===== config.mk =====
export PLATFORM = ihp-sg13g2
export DESIGN_NAME = prof_log_writer
export DESIGN_NICKNAME = d
export VERILOG_FILES = /design/src/rtl/prof_log_writer.sv
export SDC_FILE = /design/constraint.sdc
export NUM_CORES = 1
export LEC_CHECK = 0
export ABC_AREA = 1
export BUFFER_PORTS_ARGS = -buffer_cell sg13g2_buf_2
export CORE_MARGIN = 24
export CORE_UTILIZATION = 41
export CTS_BUF_LIST = sg13g2_buf_8
export DETAILED_ROUTE_END_ITERATION = 6
export SLEW_MARGIN = 20
export SYNTH_ARGS = -nofsm -noshare
export SYNTH_HDL_FRONTEND = slang
export SYNTH_SLANG_ARGS = --single-unit

===== constraint.sdc =====
create_clock -name clk -period 2.7 [get_ports clk]
set_clock_uncertainty 0.2 [all_clocks]
set_input_delay 0.135 -clock clk [delete_from_list [all_inputs] [get_ports clk]]
set_output_delay 0.135 -clock clk [all_outputs]
set_load 0.03 [all_outputs]

===== src/rtl/prof_log_writer.sv =====
// prof_log_writer: NCNT saturating 32-bit event counters whose snapshot is
// written as a single AXI4 INCR burst to the "log" buffer at 'offset'.
// Optional build macro: PROF_CLEAR_ON_SNAP_EN -- counters restart from zero
// (or 1 if their event fires in the same cycle) whenever they are snapshotted.
module prof_log_writer #(
    parameter int NCNT = 4
) (
    input  logic             clk,
    input  logic             rst_n,
    input  logic             start,
    input  logic [63:0]      offset,
    output logic             ready,
    output logic             idle,
    output logic             done,
    output logic             err,
    input  logic [NCNT-1:0]  evt,
    output logic [63:0]      awaddr,
    output logic [7:0]       awlen,
    output logic [2:0]       awsize,
    output logic [1:0]       awburst,
    output logic             awvalid,
    input  logic             awready,
    output logic [31:0]      wdata,
    output logic [3:0]       wstrb,
    output logic             wlast,
    output logic             wvalid,
    input  logic             wready,
    input  logic [1:0]       bresp,
    input  logic             bvalid,
    output logic             bready
);

    localparam int IW = (NCNT > 1) ? $clog2(NCNT) : 1;

`ifdef PROF_CLEAR_ON_SNAP_EN
    localparam bit ClearOnSnap = 1'b1;
`else
    localparam bit ClearOnSnap = 1'b0;
`endif

    typedef enum logic [2:0] {IDLE, AW, W, B, DONE} stateT;

    stateT          state;
    logic [31:0]    cnt  [NCNT];
    logic [31:0]    snap [NCNT];
    logic [IW-1:0]  beatIdx;
    logic [63:0]    addrReg;

    assign idle    = (state == IDLE);
    assign ready   = idle && start;
    assign awaddr  = addrReg;
    assign awlen   = 8'(NCNT - 1);
    assign awsize  = 3'b010;
    assign awburst = 2'b01;
    assign wdata   = snap[beatIdx];
    assign wstrb   = 4'hF;

    // Live event counters: saturating increment, optional restart on snapshot.
    always_ff @(posedge clk) begin
        if (!rst_n) begin
            for (int i = 0; i < NCNT; i++) cnt[i] <= '0;
        end else begin
            for (int i = 0; i < NCNT; i++) begin
                // NOTE: non-blocking assignments keep every register update
                // in this edge based on pre-edge values, so order is irrelevant.
                if (ClearOnSnap && ready)
                    cnt[i] <= {31'd0, evt[i]};
                else if (evt[i] && cnt[i] != 32'hFFFF_FFFF)
                    cnt[i] <= cnt[i] + 32'd1;
            end
        end
    end

    // Burst FSM: snapshot, address phase, NCNT data beats, response, done pulse.
    always_ff @(posedge clk) begin
        if (!rst_n) begin
            state   <= IDLE;
            beatIdx <= '0;
            addrReg <= '0;
            err     <= 1'b0;
            awvalid <= 1'b0;
            wvalid  <= 1'b0;
            wlast   <= 1'b0;
            bready  <= 1'b0;
            done    <= 1'b0;
            // NOTE: the snapshot buffer is small and must read as zero after
            // reset, so it is a reset flop array rather than an inferred RAM.
            for (int i = 0; i < NCNT; i++) snap[i] <= '0;
        end else begin
            done <= 1'b0;
            case (state)
                IDLE: begin
                    if (start) begin
                        for (int i = 0; i < NCNT; i++) snap[i] <= cnt[i];
                        addrReg <= offset;
                        err     <= 1'b0;
                        awvalid <= 1'b1;
                        state   <= AW;
                    end
                end
                AW: begin
                    if (awready) begin
                        awvalid <= 1'b0;
                        wvalid  <= 1'b1;
                        beatIdx <= '0;
                        wlast   <= (NCNT == 1);
                        state   <= W;
                    end
                end
                W: begin
                    if (wready) begin
                        if (wlast) begin
                            wvalid <= 1'b0;
                            wlast  <= 1'b0;
                            bready <= 1'b1;
                            state  <= B;
                        end else begin
                            beatIdx <= beatIdx + IW'(1);
                            wlast   <= (beatIdx == IW'(NCNT - 2));
                        end
                    end
                end
                B: begin
                    if (bvalid) begin
                        bready <= 1'b0;
                        err    <= err | (bresp != 2'b00);
                        done   <= 1'b1;
                        state  <= DONE;
                    end
                end
                DONE: begin
                    state <= IDLE;
                end
                default: state <= IDLE;
            endcase
        end
    end

endmodule


After elaboration in Yosys (flattened, before gate mapping)

Memory sizes are Yosys's and may differ from the RTL's. A register that Yosys moved wholly into a read port is not among the register bits.
Index checks and enable logic that the tools add are counted.

Register bits: 75
Memory bits (writable): 256
Input bits: 76
Word-level logic and storage cells: 114
Memories: 2

Memories:

| memory | words | bits a word | read ports | clocked after Yosys merged registers in | wr ports | line | RTL |
|---|---|---|---|---|---|---|---|
| cnt    | 4     | 32          | 4          | 0                                       | 4        | 44   | `logic [31:0] cnt [NCNT];` |
| snap   | 4     | 32          | 1          | 1                                       | 4        | 45   | `logic [31:0] snap [NCNT];` |

Add/sub/neg operators: 5
Equal/unequal tests: 14
Muxes and demuxes: 55
Bitwise gates (word level): 9
Reductions and logical operators: 20

Operators by type and width:

| operator                                                               | count |
|---|---|
| 32-bit 2-to-1 mux                                                      | 8 |
| 32-bit by 1-bit adder with 32-bit output (second input constant)       | 4 |
| 32-bit inequality test (second input constant)                         | 4 |
| 1-bit 2-to-1 mux                                                       | 30 |
| 3-bit 2-to-1 mux                                                       | 5 |
| 2-bit inequality test (second input constant)                          | 6 |
| 3-bit case mux with 4 select lines                                     | 1 |
| 4-bit AND reduction                                                    | 3 |
| 2-bit 2-to-1 mux                                                       | 5 |
| 1-bit case mux with 2 select lines                                     | 5 |
| 2-bit nonzero test                                                     | 5 |
| 1-bit OR                                                               | 9 |
| 3-bit AND reduction                                                    | 3 |
| 3-bit by 2-bit equality test with 1-bit output (second input constant) | 2 |
| 1-bit logical AND                                                      | 5 |
| 5-bit AND reduction                                                    | 1 |
| 2-bit case mux with 2 select lines                                     | 1 |
| 2-bit AND reduction                                                    | 2 |
| 3-bit by 1-bit equality test with 1-bit output (second input constant) | 1 |
| 3-bit zero test                                                        | 1 |
| 2-bit by 1-bit adder with 2-bit output (second input constant)         | 1 |
| 2-bit equality test (second input constant)                            | 1 |

Logic depth before layout (Yosys ltp)

Gate-level depths: netlist of run 1.
An unclocked memory read counts as a cell.

Depth in word-level cells: 7
Gate-level depth with buffers: 24

Least setup slack after synthesis of run 1

OpenSTA, ideal clock, no wires.

Path type: reg2reg
Start: memory cnt[3][0]
End: memory cnt[3][11]
Library setup time: 0.127 ns
Arrival time: 2.299 ns
Slack: 0.073 ns
Stages on the path, launching flop included: 17
Path buffers: 2
Period minus slack after synthesis: 2.627 ns
Cells stage by stage: dfrbpq_1 buf_16 nand3_1 nor3_2 nand4_1 nor3_2 nand4_1 nor3_2 nand4_1 nor3_2 nand4_1 nor3_2 nand2_2 a21oi_2 buf_8 nand2_2 o21ai_1

RTL lines:

| element            | line |
|---|---|
| start: declaration | 44 |

==> results of run 1 <==
-- synth_stat cells --
cell type / instances / area share, %
dfrbpq_1: 333 / 55
tielo: 1 / 0.024
nor2b_2: 1 / 0.043
nor2_1: 32 / 0.78
buf_8: 9 / 0.71
or2_1: 2 / 0.061
and2_1: 2 / 0.061
nand4_1: 25 / 0.92
nor3_1: 26 / 0.79
nor4_1: 4 / 0.15
a21oi_2: 3 / 0.15
buf_4: 2 / 0.098
nand2_1: 402 / 9.8
nor3_2: 12 / 0.66
buf_16: 1 / 0.15
nand3b_1: 10 / 0.43
a22oi_1: 32 / 1.2
o21ai_1: 270 / 8.2
buf_1: 113 / 2.8
nand2b_1: 8 / 0.24
inv_2: 2 / 0.049
xnor2_1: 71 / 3.5
buf_2: 13 / 0.40
nor2b_1: 12 / 0.37
tiehi: 1 / 0.024
nand2_2: 39 / 1.4
xor2_1: 11 / 0.54
nor2_2: 8 / 0.29
and3_1: 2 / 0.085
inv_1: 219 / 4.0
a21oi_1: 89 / 2.7
nand3_1: 147 / 4.5
-- worst min-delay path: stages, from the launching register on --
cell	delay, ns
dfrbpq_1	0.17
nand2_1	0.04
nand2_1	0.04
-- placed cells by master (no fill, tap or decap), types with 8 or more instances in the layout --
cell,n
a21oi_1,88
a22oi_1,32
buf_1,267
buf_2,203
buf_8,73
dfrbpq_1,326
dlygate4sd3_1,77
inv_1,217
nand2_1,363
nand2_2,78
nand2b_1,8
nand3_1,147
nand3b_1,10
nand4_1,25
nor2_1,29
nor2_2,11
nor2b_1,11
nor3_1,19
nor3_2,19
o21ai_1,270
tiehi,341
tielo,9
xnor2_1,71
xor2_1,11
-- cell type report --
type | instances | share of cell area (%)
Sequential cell | 333 | 42.45
Multi-Input combinational cell | 1208 | 29.12
Timing Repair Buffer | 576 | 15.11
Tie cell | 350 | 6.605
Clock buffer | 58 | 3.557
Inverter | 221 | 3.156
-- flip-flops by register name (all words and copies together), names as in the netlist, named ones only --
name and flops:
awaddr 64, done 1, state 3, bready 1, cnt 128, wvalid 1
wlast 1, awvalid 1, beatIdx 2, err 1, snap 128
-- stage by stage --
stage	std cells	area [µm²]	util (%)	TNS, ns
2_1_floorplan	2250	32250	-	0
3_3_place_gp	2489	34280	48.20	-0.02314
3_5_place_dp	2489	34280	48.20	-1.529
4_1_cts	2627	36940	51.94	0
5_1_grt	2746	38460	54.07	-8.793
6_report	2746	38460	54.07	-0.02878
-- final timing paths --
check                           cells after the start          to       start  slack (ns)
worst max-delay path                               29   cnt[3][4]   cnt[3][0]       -0.03
worst min-delay path                                2  cnt[0][14]  cnt[0][14]        0.09
worst max register to register                     29   cnt[3][4]   cnt[3][0]       -0.03
worst min register to register                      2  cnt[0][14]  cnt[0][14]        0.09
-- per-layer routing --
| layer | share of wire [%] | wire length, µm | vias to the layer above |
|---|---|---|---|
| Metal1 | - | - | 7773 |
| Metal2 | 50 | 32530 | 6362 |
| Metal3 | 48 | 31200 | 200 |
| Metal4 | 1.7 | 1090 | 4 |
| Metal5 | 0.0046 | 3 | - |
-- logic make-up after synthesis --
logic type / synth area share [%]
buffers and inverters: 8.180
xor gates and xnor gates: 4.005
and+or+nand+nor: 20.61
AOI/OAI and AO/OA: 12.27
DFF: 54.89
other: 0.04884
-- what timing repair did --
action / CTS / global route
pin swaps: 1 / 37
gates resized for setup: 1 / 115
endpoints found under the setup margin: 25 / 127
endpoints found under the hold margin: 94 / 0
setup buffers: 3 / 129
hold buffers: 77 / 0
-- power by group --
part | switching, W | internal (W)
Sequential | 0.0000861 | 0.00700
Combinational | 0.00106 | 0.000480
Clock | 0.00125 | 0.00158
==> out/metrics.yaml, run 1 <==
status: "finished with violations"
failed_checks: "setup timing"
drtPass1Iterations: 5
fin_ws_ns: -0.02878
worstSetupStartpointType: "register"
metal2_usage_pct: 17.82
seq_area_um2: 16330
clk_pin_slew_ns: 0.03
dp_slack_ns: -0.09255
io_pins: 197
drc: 0
grt_setup_unrepaired: "yes"
synthCells: 1902
nFillCells: 3869
setup_viol: 1
via_count: 14340
design.core.area_um2: 71120
critPathMostFrequentCell: "buf_1"
grt_busiest_layer: "Metal2"
yosysSeqAreaShare_pct: 54.89
overflow: 0
critPathTopFamily: "buffers and inverters"
tap_cells: 0
hold_path.class: "register to register"
insertion_delay_ns: 0.30
finalPower_w: 0.01146
leakage_nw: 2264
ys_seq_elements: 333
worstPathArrival_ns: 2.70
end_kind: "register"
multi_input_area_um2: 11200
cts-htree-levels: 3
via_per_inst: 5.222
yosys_warnings: 1
clkSinkCount: 333
clk_path_buf_depth: 3
cap_violations: 0
place_congestion: 0.5904
die_area_um2: 100600
cts_tree: "done"
synth_cell_type_count: 32
wl_um: 64820
portBuffers: 179
post-route-min-period_ns: 2.729
grt_pass1_vias: 14420
cts-root-buf: "buf_8"
grtUsagemetal3_pct: 14.23
critical_path_class: "register to register"
cpPeakStageDelay_ns: 0.18
fmax_mhz: 366.5
num_rows: 70
track_usage_pct: 7.940
whs_ns: 0.08615
start_util_pct: 41.79
use_metal4_pct: 0
detail-route-antenna-nets: 0
peakVddDrop_mv: 5.995
drtIter0Drc: 716
drive_gt1_share_pct: 15.19
maxSlewViolCount: 0
finalCritPeriodShare_pct: 101.1
hold_violations: 0
avgSynthCellArea_um2: 15.63
grt_pass1_wl_um: 96610
powerDensity_nw_per_um2: 297.9
die_y_um: 317.3
area.growth.synth_to_final_pct: 29.38
grt_max_degree: 9
antenna_cells: 0
die_w_um: 317.3
wire_per_inst_um: 23.61
final_nets: 2817
drv_fanout: 0
netlist_area_um2: 29720
path_max_fanout: 3
critical_path_required_ns: 2.67
place_hpwl_um: 48040
cts_buffers: 51
worst-path-buf-inv: 25
worst_pin_slew_ns: 0.3281
max-slew-margin-rel_pct: 86.91
cp_slowest_cell: "dfrbpq_1"
antenna_found_initial: 0
Note: power is estimated with default switching activity, not from simulation.
==> inputs of run 2 (changes only) <==
MAX_ROUTING_LAYER = Metal4   (was default)
==> out/metrics.yaml, run 2 (same netlist as run 1, synthesis figures left out) <==
finalCritPeriodShare_pct: 99.97  # -1.1 points
end_kind: "register"
drtIter0Drc: 734  # +2.5%
grt_pass1_vias: 14500  # +0.59%
layout_commonest_cell: "nand2_1"
die_y_um: 317.3  # unchanged
antenna_found_initial: 0  # unchanged
final_nets: 2817  # unchanged
path_max_fanout: 3  # unchanged
clkSinkCount: 333  # unchanged
grt_setup_unrepaired: "yes"
fmax_mhz: 370.5  # +1.1%
critical_path_class: "register to register"
cts_buffers: 51  # unchanged
post-route-min-period_ns: 2.699  # -0.02970 ns
io_pins: 197  # unchanged
cts-htree-levels: 3  # unchanged
grt_pass1_wl_um: 97060  # +0.47%
status: "complete, no violations"
r2r_end: "cnt[3][4]"
critPathMostFrequentCell: "buf_1"
cp.depth: 29  # unchanged
layout_common_cells: "363 x nand2_1, 341 x tiehi, 326 x dfrbpq_1"
hold_violations: 0  # unchanged
critical_path_required_ns: 2.67  # about the same
max-slew-margin-rel_pct: 87.37  # +0.46 points
insertion_delay_ns: 0.30  # about the same
cap_violations: 0  # unchanged
leakage_nw: 2264  # about the same
tap_cells: 0  # unchanged
cp-startpoint: "cnt[3][0]"
peakVddDrop_mv: 6.031  # +0.60%
clk_pin_slew_ns: 0.03  # about the same
worst-path-buf-inv: 25  # unchanged
critPathTopFamily: "buffers and inverters"
metal2_usage_pct: 17.87  # +0.054 points
area.growth.synth_to_final_pct: 29.39  # about the same
worstSetupStartpointType: "register"
grt_busiest_layer: "Metal2"
setup_viol: 0  # -1
r2r_slack_ns: 0.0009  # +0.03 ns
hold_path.class: "register to register"
worst_pin_slew_ns: 0.3166  # -0.01147 ns
worst-r2r-cell-count: 29  # unchanged
postLayoutCoreUtil_pct: 54.07  # about the same
clk_path_buf_depth: 3  # unchanged
cp_slowest_cell: "dfrbpq_1"
num_rows: 70  # unchanged
cpPeakStageDelay_ns: 0.18  # about the same
wl_um: 64910  # +0.13%
worstPathArrival_ns: 2.67  # -0.03 ns
drc: 0  # unchanged
start_util_pct: 41.79  # unchanged
place_hpwl_um: 48040  # unchanged
tns_ns: 0  # +0.02878 ns
track_usage_pct: 10.97  # +3.0 points
antenna_cells: 0  # unchanged
design.core.area_um2: 71120  # unchanged
die_area_um2: 100600  # unchanged
grt_max_degree: 9  # unchanged
powerDensity_nw_per_um2: 297.8  # about the same
cts-root-buf: "buf_8"
grtUsagemetal3_pct: 14.21  # -0.020 points
cts_tree: "done"
drv_fanout: 0  # unchanged
cp-endpoint: "cnt[3][4]"
wire_per_inst_um: 23.64  # +0.13%
maxSlewViolCount: 0  # unchanged
via_count: 14330  # -0.042%
regToRegStartpoint: "cnt[3][0]"
detail-route-antenna-nets: 0  # unchanged
portBuffers: 179  # unchanged
die_w_um: 317.3  # unchanged
use_metal4_pct: 0  # unchanged
drive_gt1_share_pct: 15.22  # +0.036 points
place_congestion: 0.7400  # +25%
drtPass1Iterations: 6  # +1
overflow: 0  # unchanged
via_per_inst: 5.220  # about the same
==> run 2: changes by cell type in the layout (fill, tap and decap cells not counted) <==
cell   before  now
buf_1     267  266
buf_2     203  204
==> run 2: what timing repair did <==
| item | 4_1_cts | 5_1_grt |
|---|---|---|
| resized for setup | 1 | 116 |
| endpoints found under the hold margin | 94 | 0 |
| cloned | 0 | 0 |
| hold buffers | 77 | 0 |
| setup buffers | 3 | 130 |
| pin swaps | 1 | 37 |
| setup endpoints to repair | 25 | 127 |
==> run 2: worst min path at each step <==
stage / to / slack (ns) / from / cells after the start
after floorplan: awaddr[0] / 0.03 / offset[0] / 2
after global placement: cnt[3][3] / 0.08 / cnt[3][3] / 2
after detailed placement: cnt[2][14] / 0.08 / cnt[2][14] / 2
after CTS: cnt[2][14] / 0.09 / cnt[2][14] / 2
after global routing: cnt[0][14] / 0.11 / cnt[0][14] / 2
final: cnt[0][14] / 0.09 / cnt[0][14] / 2
==> run 2: worst min-delay path: stages, from the launching register on <==
cell and delay, ns:
dfrbpq_1 0.17, nand2_1 0.04, nand2_1 0.04
==> run 2: routing by layer <==
metal	routed length [µm]	vias to the layer above
Metal3	31150	202
Metal4	1192	0
Metal2	32560	6364
Metal5	0	-
Metal1	-	7767
==> run 2: per-stage QoR <==
stage / worst slack, ns / std cells / total power (W) / hold slack, ns / instance area [µm²]
final: 0.0009199 / 2746 / 0.01145 / 0.08648 / 38460
after floorplan: 0.07335 / 2250 / 0.007981 / 0.03439 / 32250
after global placement: -0.006531 / 2489 / 0.008519 / 0.07789 / 34280
after CTS: 0.009127 / 2627 / 0.01143 / 0.09086 / 36940
after global routing: -0.2017 / 2746 / 0.01183 / 0.1052 / 38460
after detailed placement: -0.09255 / 2489 / 0.008538 / 0.08130 / 34280
==> run 2: cell type report <==
cell class | count | area, µm²
flip-flops and latches | 333 | 16330
repair buffers | 576 | 5812
clock buffers | 58 | 1368
multi-input cells | 1208 | 11200
tie cells | 350 | 2540
inverters | 221 | 1214
fillers | 3868 | 32670
==> run 2: power by group <==
group / internal (W) / switching, W
Clock: 0.00158 / 0.00125
Combinational: 0.000480 / 0.00106
Sequential: 0.00700 / 0.0000856
Total: 0.00906 / 0.00240
==> inputs of run 3 (changes only) <==
clock period = 3.4 ns   (was 2.7 ns; I/O delays follow)
==> out/metrics.yaml, run 3 (same netlist as run 1, synthesis figures left out) <==
status: "complete, no violations"
clkPwrFrac_pct: 24.7  # about the same
cts-htree-levels: 3  # unchanged
grt_max_degree: 9  # unchanged
cp-endpoint: "cnt[0][5]"
clkSinkCount: 333  # unchanged
portBuffers: 179  # unchanged
worst_pin_slew_ns: 0.3555  # +0.03883 ns
min_path_cells: 6  # +4
wl_metal4_um: 1218  # +2.2%
place_congestion: 0.7296  # -1.4%
p_comb_share_pct: 12.7  # -0.7 points
area.growth.synth_to_final_pct: 22.58
worst-r2r-cell-count: 17  # -41%
fmax_mhz: 321.3  # -13%
cts_tree: "done"
top_layer_used: "Metal4"
grt_pass1_wl_um: 96500  # -0.58%
powerDensity_nw_per_um2: 246.6  # -17%
wl_metal3_um: 30140  # -3.2%
worstSetupStartpointType: "register"
peakVddDrop_mv: 10.40  # +73%
max-slew-margin-rel_pct: 85.82  # -1.5 points
detail-route-antenna-nets: 0  # unchanged
r2r_slack_ns: 0.29  # +0.29 ns
die_area_um2: 100600  # unchanged
layout_commonest_cell: "nand2_1"
critical_path_class: "register to register"
num_rows: 70  # unchanged
grt_pass1_vias: 14380  # -0.86%
cellInternalPower_w: 0.007118  # -21%
swShare_pct: 20.75  # -0.16 points
wl_um: 62490  # -3.7%
design.core.area_um2: 71120  # unchanged
end_kind: "register"
track_usage_pct: 10.93  # -0.043 points
drtPass1Iterations: 5  # -1
cts-root-buf: "buf_8"
antenna_cells: 0  # unchanged
power_frac_seq_pct: 62.6  # +0.8 points
drive_gt1_share_pct: 12.10  # -3.1 points
drt-metal2-wl_um: 31130  # -4.4%
tap_cells: 0  # unchanged
antenna_found_initial: 0  # unchanged
hold_violations: 0  # unchanged
maxSlewViolCount: 0  # unchanged
leakage_nw: 2333  # +3.1%
final_nets: 2656  # -5.7%
via_count: 13870  # -3.2%
whs_ns: 0.06004  # -0.02644 ns
io_pins: 197  # unchanged
insertion_delay_ns: 0.30  # about the same
drtIter0Drc: 654  # -11%
finalCritPeriodShare_pct: 91.54  # -8.4 points
start_util_pct: 41.79  # unchanged
path_max_fanout: 8  # +5
via_per_inst: 5.364  # +2.8%
r2r_end: "cnt[0][5]"
finalPower_w: 0.008984  # -22%
hold_path.class: "input port to register"
drc: 0  # unchanged
die_y_um: 317.3  # unchanged
drv_fanout: 0  # unchanged
clk_pin_slew_ns: 0.03  # about the same
clk_path_buf_depth: 3  # unchanged
setup_viol: 0  # unchanged
worstPathArrival_ns: 3.09  # +0.42 ns
place_hpwl_um: 48120  # +0.17%
overflow: 0  # unchanged
regToRegStartpoint: "cnt[0][1]"
wire_per_inst_um: 24.17  # +2.2%
layout_common_cells: "402 x nand2_1, 341 x tiehi, 333 x dfrbpq_1"
fin_ws_ns: 0.2877  # +0.2868 ns
die_w_um: 317.3  # unchanged
cap_violations: 0  # unchanged
dp_slack_ns: 0.06418  # +0.1567 ns
p_sw_w: 0.001864  # -22%
post-route-min-period_ns: 3.112  # +0.4132 ns
cts_buffers: 51  # unchanged
cp-startpoint: "cnt[0][1]"
critical_path_required_ns: 3.37  # +0.70 ns
==> run 3: worst min path at each step <==
| stage | start | end | slack (ns) |
|---|---|---|---|
| CTS | wready | wlast | 0.03 |
| global placement | cnt[0][30] | cnt[0][30] | 0.08 |
| detailed placement | cnt[0][8] | cnt[0][8] | 0.08 |
| floorplan | cnt[0][12] | cnt[0][12] | 0.06 |
| global route | wready | wlast | 0.06 |
| finish | wready | wlast | 0.06 |
==> run 3: layout make-up <==
class	count	area, µm²
fillers	4078	34690
flip-flops and latches	333	16310
multi-input cells	1208	10980
repair buffers	415	4035
tie cells	350	2540
clock buffers	57	1344
inverters	221	1207
clock inverters	2	12.70
==> run 3: worst max-delay path: stages, from the launching register on <==
cell,delay (ns)
dfrbpq_1,0.23
nand3_1,0.18
nor2_2,0.14
nand4_1,0.12
buf_2,0.11
nor3_2,0.14
nand4_1,0.15
buf_2,0.12
nor3_2,0.13
nand4_1,0.21
nor3_2,0.20
nand4_1,0.23
nor3_2,0.12
nand4_1,0.14
a21oi_2,0.20
buf_1,0.22
nand2_1,0.08
nand2_1,0.05
==> run 3: power by group through the flow <==
stage          clock, W  combinational, W  sequential (W)
6_report        0.00222           0.00114         0.00563
5_1_grt         0.00241           0.00125         0.00564
4_1_cts         0.00227           0.00113         0.00562
3_5_place_dp          0           0.00107         0.00568
3_3_place_gp          0           0.00106         0.00567
2_1_floorplan         0          0.000544         0.00579
==> run 3: metrics by stage <==
step	std cells	TNS [ns]	utilization (%)	area [µm²]
floorplan	2250	0	-	32250
global placement	2438	0	47.41	33720
detailed placement	2438	0	47.41	33720
CTS	2571	0	51.02	36290
global route	2586	-0.03367	51.23	36440
finish	2586	0	51.23	36440
==> run 3: what timing repair did <==
| item | 4_1_cts | 5_1_grt |
|---|---|---|
| gates resized for setup | 0 | 6 |
| setup endpoints to repair | 0 | 66 |
| hold endpoints to repair | 80 | 0 |
| setup buffers | 0 | 15 |
| hold buffers | 74 | 0 |
==> run 3: metal layers <==
layer,vias up,GRT usage [%]
Metal1,7441,-
Metal2,6216,17.95
Metal3,214,13.98
Metal4,0,0.07072
Metal5,-,-
